## src/rtl/dmem_arbiter.sv

```systemverilog
// Round-robin arbiter sharing one single-port synchronous D_MEM between the CPU and host ports.
// Optional grant/conflict statistics are built when DMEM_ARB_STATS_EN is defined.
module dmem_arbiter #(
    parameter int DATA_W = 16,
    parameter int ADDR_W = 8,
    parameter int CNT_W  = 16
) (
    input  logic              i_clk,
    input  logic              i_rst,
    // CPU load/store port
    input  logic              i_cpu_req,
    input  logic              i_cpu_we,
    input  logic [ADDR_W-1:0] i_cpu_addr,
    input  logic [DATA_W-1:0] i_cpu_wdata,
    output logic [DATA_W-1:0] o_cpu_rdata,
    output logic              o_cpu_ack,
    // host/debug port
    input  logic              i_host_req,
    input  logic              i_host_we,
    input  logic [ADDR_W-1:0] i_host_addr,
    input  logic [DATA_W-1:0] i_host_wdata,
    output logic [DATA_W-1:0] o_host_rdata,
    output logic              o_host_ack,
`ifdef DMEM_ARB_STATS_EN
    input  logic              i_stats_clr,
    output logic [CNT_W-1:0]  o_cpu_grant_cnt,
    output logic [CNT_W-1:0]  o_host_grant_cnt,
    output logic [CNT_W-1:0]  o_conflict_cnt,
`endif
    // memory side
    output logic              o_mem_en,
    output logic              o_mem_we,
    output logic [ADDR_W-1:0] o_mem_addr,
    output logic [DATA_W-1:0] o_mem_wdata,
    input  logic [DATA_W-1:0] i_mem_rdata
);

    localparam logic SEL_CPU  = 1'b0;
    localparam logic SEL_HOST = 1'b1;

    typedef enum logic {
        ST_IDLE = 1'b0,
        ST_BUSY = 1'b1
    } state_t;

    state_t r_state;
    state_t w_state_nxt;
    logic   r_owner;
    logic   r_last;
    logic   w_winner;
    logic   w_issue;

    // On a tie the requester that did not win last time gets the slot.
    assign w_winner = (i_cpu_req && i_host_req) ? ~r_last : i_host_req;

    always_ff @(posedge i_clk or posedge i_rst) begin
        if (i_rst) begin
            r_state <= ST_IDLE;
            r_owner <= SEL_CPU;
            r_last  <= SEL_HOST;
        end else begin
            r_state <= w_state_nxt;
            if (w_issue) begin
                r_owner <= w_winner;
                r_last  <= w_winner;
            end
        end
    end

    always_comb begin
        w_state_nxt  = r_state;
        w_issue      = 1'b0;
        o_mem_en     = 1'b0;
        o_mem_we     = 1'b0;
        o_mem_addr   = '0;
        o_mem_wdata  = '0;
        o_cpu_ack    = 1'b0;
        o_host_ack   = 1'b0;
        o_cpu_rdata  = '0;
        o_host_rdata = '0;
        case (r_state)
            ST_IDLE: begin
                if (i_cpu_req || i_host_req) begin
                    w_issue     = 1'b1;
                    w_state_nxt = ST_BUSY;
                    o_mem_en    = 1'b1;
                    if (w_winner == SEL_HOST) begin
                        o_mem_we    = i_host_we;
                        o_mem_addr  = i_host_addr;
                        o_mem_wdata = i_host_wdata;
                    end else begin
                        o_mem_we    = i_cpu_we;
                        o_mem_addr  = i_cpu_addr;
                        o_mem_wdata = i_cpu_wdata;
                    end
                end
            end
            ST_BUSY: begin
                w_state_nxt = ST_IDLE;
                if (r_owner == SEL_HOST) begin
                    o_host_ack   = 1'b1;
                    o_host_rdata = i_mem_rdata;
                end else begin
                    o_cpu_ack    = 1'b1;
                    o_cpu_rdata  = i_mem_rdata;
                end
            end
            default: w_state_nxt = ST_IDLE;
        endcase
        // Reset must silence the combinational request path too, not just the state.
        if (i_rst) begin
            w_issue      = 1'b0;
            o_mem_en     = 1'b0;
            o_mem_we     = 1'b0;
            o_mem_addr   = '0;
            o_mem_wdata  = '0;
            o_cpu_ack    = 1'b0;
            o_host_ack   = 1'b0;
            o_cpu_rdata  = '0;
            o_host_rdata = '0;
        end
    end

`ifdef DMEM_ARB_STATS_EN
    logic [CNT_W-1:0] r_cpu_cnt;
    logic [CNT_W-1:0] r_host_cnt;
    logic [CNT_W-1:0] r_conf_cnt;
    logic             w_conflict;

    assign w_conflict = (r_state == ST_IDLE) && i_cpu_req && i_host_req;

    always_ff @(posedge i_clk or posedge i_rst) begin
        if (i_rst) begin
            r_cpu_cnt  <= '0;
            r_host_cnt <= '0;
            r_conf_cnt <= '0;
        end else if (i_stats_clr) begin
            r_cpu_cnt  <= '0;
            r_host_cnt <= '0;
            r_conf_cnt <= '0;
        end else begin
            if (w_issue && (w_winner == SEL_CPU) && (r_cpu_cnt != '1))
                r_cpu_cnt <= r_cpu_cnt + CNT_W'(1);
            if (w_issue && (w_winner == SEL_HOST) && (r_host_cnt != '1))
                r_host_cnt <= r_host_cnt + CNT_W'(1);
            if (w_conflict && (r_conf_cnt != '1))
                r_conf_cnt <= r_conf_cnt + CNT_W'(1);
        end
    end

    assign o_cpu_grant_cnt  = r_cpu_cnt;
    assign o_host_grant_cnt = r_host_cnt;
    assign o_conflict_cnt   = r_conf_cnt;
`endif

endmodule

```

## config.mk

```make
export PLATFORM = asap7
export DESIGN_NAME = dmem_arbiter
export DESIGN_NICKNAME = d
export VERILOG_FILES = /design/src/rtl/dmem_arbiter.sv
export SDC_FILE = /design/constraint.sdc
export NUM_CORES = 1
export LEC_CHECK = 0
export BUFFER_PORTS_ARGS = -buffer_cell BUFx2_ASAP7_75t_R
export CAP_MARGIN = 20
export CORE_ASPECT_RATIO = 0.8
export CORE_MARGIN = 3
export CORE_UTILIZATION = 35
export CORNER = WC
export CTS_CLUSTER_SIZE = 20
export DETAILED_ROUTE_END_ITERATION = 16
export PLACE_DENSITY = 0.82
export SLEW_MARGIN = 10
export SYNTH_ARGS = -nofsm -noshare
export SYNTH_HDL_FRONTEND = slang
export SYNTH_SLANG_ARGS = --single-unit
```

## constraint.sdc

```tcl
# times in ps, capacitances in fF
create_clock -name i_clk -period 330 [get_ports i_clk]
set_input_delay 49.5 -clock i_clk [delete_from_list [all_inputs] [get_ports i_clk]]
set_output_delay 49.5 -clock i_clk [all_outputs]
set_load 5 [all_outputs]
```

Yosys cells after proc, flatten, opt, wreduce, memory -nomap -nowiden
Cells that the tools add are included.
- multiplexer cells: 29
- bitwise gates (word level): 2
- reductions and logical operators: 2
- operator list (operator ; number):
    $mux W16 ; 10
    $mux W8 ; 4
    $mux W1 ; 14
    $not A1 Y1 ; 2
    $pmux W1 S2 ; 1
    $logic_and A1 B1 Y1 ; 1
    $logic_or A1 B1 Y1 ; 1
- flip-flop bits (word level): 3
- bits of input ports: 70
- output and inout port bits: 60
- logic and storage cells: 36

Logic depth before layout (Yosys ltp)
- depth in word-level cells: 6
- mapped depth: 5
- depth with buffers taken out: 4

Worst setup path after synthesis
OpenSTA, ideal clock, no wires.
- path kind: register to output
- start: register r_last
- end: output o_mem_addr[0]
- data arrival time: 285.4 ps
- required time: 280.5 ps
- path slack: -4.9 ps
- cell stages (with the launch flop): 5
- buffers on the path: 1
- cell sequence: DFFASRHQNx1 -> OAI21x1 -> BUFx2 -> AND2x2 -> OA21x2
- longest elaborated chain between the ends: 6
- RTL lines (what ; RTL line ; RTL):
    start, declared ; 49 ; logic r_last;
    start signal, assigned ; 65 ; r_last <= w_winner;
    $not A1 Y1 ; 54 ; assign w_winner = (i_cpu_req && i_host_req) ? ~r_last : i_host_req;
    $mux W1 ; 54 ;
    $mux W8 ; 87 ; if (w_winner == SEL_HOST) begin
    $mux W8 ; 83 ; if (i_cpu_req || i_host_req) begin
    $mux W8 ; 81 ; case (r_state)
    $mux W8 ; 111 ; if (i_rst) begin
    end, declared ; 33 ; output logic [ADDR_W-1:0] o_mem_addr,
Every way passes these cells.

Final worst setup path
- start: register r_last
- end: output o_mem_wdata[12]
- longest elaborated chain between the ends: 6
- RTL lines (what ; RTL line ; RTL):
    $not A1 Y1 ; 54 ;
    $mux W1 ; 54 ;
    $mux W16 ; 87 ;
    $mux W16 ; 83 ;
    $mux W16 ; 81 ;
    $mux W16 ; 111 ;
    end, declared ; 34 ; output logic [DATA_W-1:0] o_mem_wdata,
Every way passes these cells.

==> impl_metrics.xml <==
<?xml version="1.0" encoding="UTF-8"?>
<metrics>
  <group name="worst_setup_path">
    <metric name="timing.critical_path.from_type" unit="">flip-flop</metric>
    <metric name="worst-r2r-setup-slack" unit="ps">55</metric>
    <metric name="critical_path_required" unit="ps">281</metric>
    <metric name="timing.critical_path.to_type" unit="">output port</metric>
    <metric name="criticalPathCategory" unit="">flip-flop to output port</metric>
    <metric name="cp_max_fo" unit="">13</metric>
    <metric name="cp.arrival" unit="ps">346</metric>
  </group>
  <group name="sta">
    <metric name="timing.fmax" unit="MHz">2530</metric>
    <metric name="hold_violations" unit="">0</metric>
    <metric name="finClkSkew" unit="ps">1.79</metric>
    <metric name="min_period" unit="ps">396</metric>
    <metric name="rsz0062_at_grt" unit="">true</metric>
    <metric name="layout_setup_ws" unit="ps">-66.0</metric>
    <metric name="setup_violations" unit="">59</metric>
    <metric name="worst-slew-pin-transition" unit="ps">57.5</metric>
    <metric name="maxSlewHeadroom" unit="%">82.0</metric>
    <metric name="slew_viol_final" unit="">0</metric>
    <metric name="layout_worst_path_cycle_share" unit="%">120</metric>
  </group>
  <group name="clocking">
    <metric name="clk_pin_slew_worst_setup_hold_paths" unit="ps">15</metric>
    <metric name="clk_root_buffer_cell" unit="">BUFx2</metric>
    <metric name="cts_tree" unit="">built</metric>
    <metric name="cts_hold_buffers" unit="">0</metric>
    <metric name="number_of_buffers_created_by_cts" unit="">3</metric>
    <metric name="worst_skew_pair.late_latency" unit="ps">50</metric>
    <metric name="clock_sink_count" unit="">3</metric>
    <metric name="cts-root-to-sink-buffers" unit="">2</metric>
    <metric name="clock_tree.htree_level_count" unit="">1</metric>
  </group>
  <group name="yosys">
    <metric name="main_combinational_cell_family_by_area_after_synthesis" unit="">simple AND/OR/NAND/NOR gates</metric>
    <metric name="ys_seq_elements" unit="">3</metric>
    <metric name="yosysWarningCount" unit="">1</metric>
    <metric name="post_synth_main_area_contributors" unit="">AND2x2, OA21x2, DFFASRHQNx1</metric>
    <metric name="synth_cell_types" unit="">13</metric>
    <metric name="synth_simple_gate_area_share" unit="%">58.5</metric>
    <metric name="netlist.area_leader.share" unit="%">53.3</metric>
    <metric name="syn-instance-count" unit="">133</metric>
    <metric name="synth_compound_area_share" unit="%">23.1</metric>
    <metric name="synthesis.area" unit="um^2">13.5</metric>
    <metric name="yosys.area.top_type" unit="">AND2x2</metric>
    <metric name="syn_avg_cell_area" unit="um^2">0.101</metric>
    <metric name="synth_sequential_area_ratio" unit="%">8.45</metric>
    <metric name="xor_xnor_share_of_the_synthesized_area" unit="%">0</metric>
    <metric name="synth_adder_area_share" unit="%">0</metric>
  </group>
  <group name="power">
    <metric name="cellLeakagePower" unit="nW">586</metric>
    <metric name="p_seq_share" unit="%">8.6</metric>
    <metric name="power-per-cell-area" unit="nW/um^2">4320</metric>
    <metric name="clock_power_share" unit="%">11.3</metric>
    <metric name="share_comb_of_total_power" unit="%">80.1</metric>
    <metric name="power.internal" unit="uW">70.6</metric>
    <metric name="power.ir.vdd_worst" unit="mV">1.49</metric>
    <metric name="netSwitchingFraction" unit="%">41.2</metric>
    <metric name="netsw" unit="uW">49.9</metric>
  </group>
  <group name="route">
    <metric name="avgRoutedWirePerCell" unit="um">2.57</metric>
    <metric name="total_number_of_vias" unit="">1762</metric>
    <metric name="detail-route-antenna-nets" unit="">0</metric>
    <metric name="drcViolationCount" unit="">0</metric>
    <metric name="m3_wl_post_dr" unit="um">338</metric>
    <metric name="route.layer.m2.wl" unit="um">128</metric>
    <metric name="totalWireLength" unit="um">795</metric>
    <metric name="wl_m4" unit="um">139</metric>
    <metric name="top_layer" unit="">M5</metric>
    <metric name="drt_iter0_drc" unit="">33</metric>
    <metric name="drtPass1Iterations" unit="">4</metric>
    <metric name="via_per_instance_ratio" unit="">5.70</metric>
  </group>
  <group name="finish">
    <metric name="layout-drive-gt1-share" unit="%">95.9</metric>
    <metric name="design.final.nets" unit="">342</metric>
    <metric name="areaGrowthSynthToFinish" unit="%">108</metric>
    <metric name="sequential_cell_area" unit="um^2">1.14</metric>
    <metric name="multi_input_comb_area" unit="um^2">11.2</metric>
    <metric name="post_layout_nonfiller_instances" unit="">309</metric>
    <metric name="antenna-diode-count" unit="">0</metric>
    <metric name="finish.utilization" unit="%">79.7</metric>
    <metric name="layout.filler_cells" unit="">174</metric>
  </group>
  <group name="floorplanning">
    <metric name="starting_density" unit="%">38.2</metric>
    <metric name="die_w" unit="um">12.9</metric>
    <metric name="floorplan.die.height" unit="um">11.5</metric>
    <metric name="design.core.area" unit="um^2">35.2</metric>
    <metric name="floorplan.io_pins" unit="">130</metric>
    <metric name="fp-row-count" unit="">19</metric>
    <metric name="dieArea" unit="um^2">149</metric>
  </group>
  <group name="placed_design">
    <metric name="place_ws" unit="ps">-19.0</metric>
    <metric name="numPortBuffers" unit="">129</metric>
    <metric name="dpl.hpwl" unit="um">679</metric>
    <metric name="post-place-cells" unit="">302</metric>
    <metric name="place_congestion" unit="">0.517</metric>
  </group>
  <group name="run_status">
    <metric name="violated_checks" unit="">negative setup slack</metric>
    <metric name="run_status" unit="">finished, violations left</metric>
  </group>
  <group name="grt">
    <metric name="grt_remaining_overflow" unit="">0</metric>
    <metric name="largest_net_degree_at_the_start_of_global_routing" unit="">26</metric>
    <metric name="wire_length_of_the_first_global_routing_pass" unit="um">1080</metric>
    <metric name="grt.total_usage" unit="%">6.12</metric>
    <metric name="grt_pass1_vias" unit="">1815</metric>
  </group>
  <group name="run">
    <metric name="max_cap_violation_count" unit="">0</metric>
  </group>
  <group name="min_path">
    <metric name="min-delay-path-class" unit="">primary input to async pin</metric>
  </group>
</metrics>
## cells in the mapped netlist, drive strengths merged
library cell,count
OAI21,3
NAND2,1
TIEHI,1
OA21,27
AND2,83
INV,4
DFFASRHQN,3
BUF,9
AND3,2
## worst paths after layout
check | depth (start not counted) | start | to
min in group i_clk | 3 | i_host_req | r_state$_DFF_PP0_
max in group asynchronous | 2 | i_rst | r_last$_DFFE_PP1P_
setup / recovery | 6 | r_last$_DFFE_PP1P_ | o_mem_wdata[12]
hold reg to reg | 2 | r_last$_DFFE_PP1P_ | r_last$_DFFE_PP1P_
hold / removal | 2 | i_rst | r_owner$_DFFE_PP0P_
setup reg to reg | 4 | r_state$_DFF_PP0_ | r_owner$_DFFE_PP0P_
## per-stage QoR
step / power, mW / area (um^2) / hold slack [ps] / setup TNS, ps
after floorplan: 0.0667 / 13.6 / 29.8 / 0
after global placement: 0.0924 / 23.9 / 61.3 / -372
after detailed placement: 0.0930 / 23.9 / 62.5 / -442
after CTS: 0.117 / 27.0 / 12.7 / -2464
after global routing: 0.126 / 28.0 / 12.6 / -3093
final: 0.121 / 28.0 / 12.7 / -2509
## flip-flops by register name, summed over array words and instances, names as in the netlist
signal,cells
r_owner,1
r_state,1
r_last,1
## final cells by class
class / instances / share of cell area (%)
Clock buffer: 4 / 1.04
Inverter: 4 / 0.728
Multi-Input combinational cell: 117 / 39.9
Sequential cell: 3 / 4.06
Tap cell: 38 / 3.95
Tie cell: 3 / 0.468
Timing Repair Buffer: 140 / 49.8
## per-layer routing
metal / up-vias / GRT usage [%]
M7: - / 0
M6: 0 / 0
M5: 0 / 8.12
M4: 113 / 5.89
M3: 163 / 11.6
M2: 796 / 5.47
M1: 690 / -
## cells by family (layout without fill, tap and decap cells)
group | Yosys count | count (layout)
buf+inv | 13 | 148
flops | 3 | 3
other cells | 1 | 3
simple gates | 86 | 87
compound gates | 30 | 30
## power by group through the flow
stage | sequential, mW | clock [mW] | combinational (mW)
finish | 0.0104 | 0.0137 | 0.0971
global route | 0.0105 | 0.0143 | 0.101
CTS | 0.0103 | 0.0137 | 0.0927
detailed placement | 0.0104 | 0 | 0.0826
global placement | 0.0103 | 0 | 0.0821
floorplan | 0.0107 | 0 | 0.0560
## layout by cell type, fill, tap and decap left out
cell,instances
AND2x2,82
AND2x6,2
AND3x4,2
BUFx12f,1
BUFx2,78
BUFx3,4
BUFx4f,32
BUFx6f,29
DFFASRHQNx1,3
INVx1,2
INVx2,2
NAND2x2,1
OA21x2,27
OAI21x1,3
TIEHIx1,3
## worst max-delay path, stage by stage (launching register included)
cell and delay [ps]:
DFFASRHQNx1 90, BUFx3 39, OAI21x1 29, BUFx6f 41
AND2x2 34, OA21x2 32, BUFx6f 28
## repair_timing
| action | 4_1_cts | 5_1_grt |
|---|---|---|
| setup buffers | 0 | 1 |
| gates cloned | 1 | 1 |
| endpoints found under the setup margin | 60 | 60 |
| gates resized for setup | 124 | 26 |
Power figures use the tool's default switching activity.
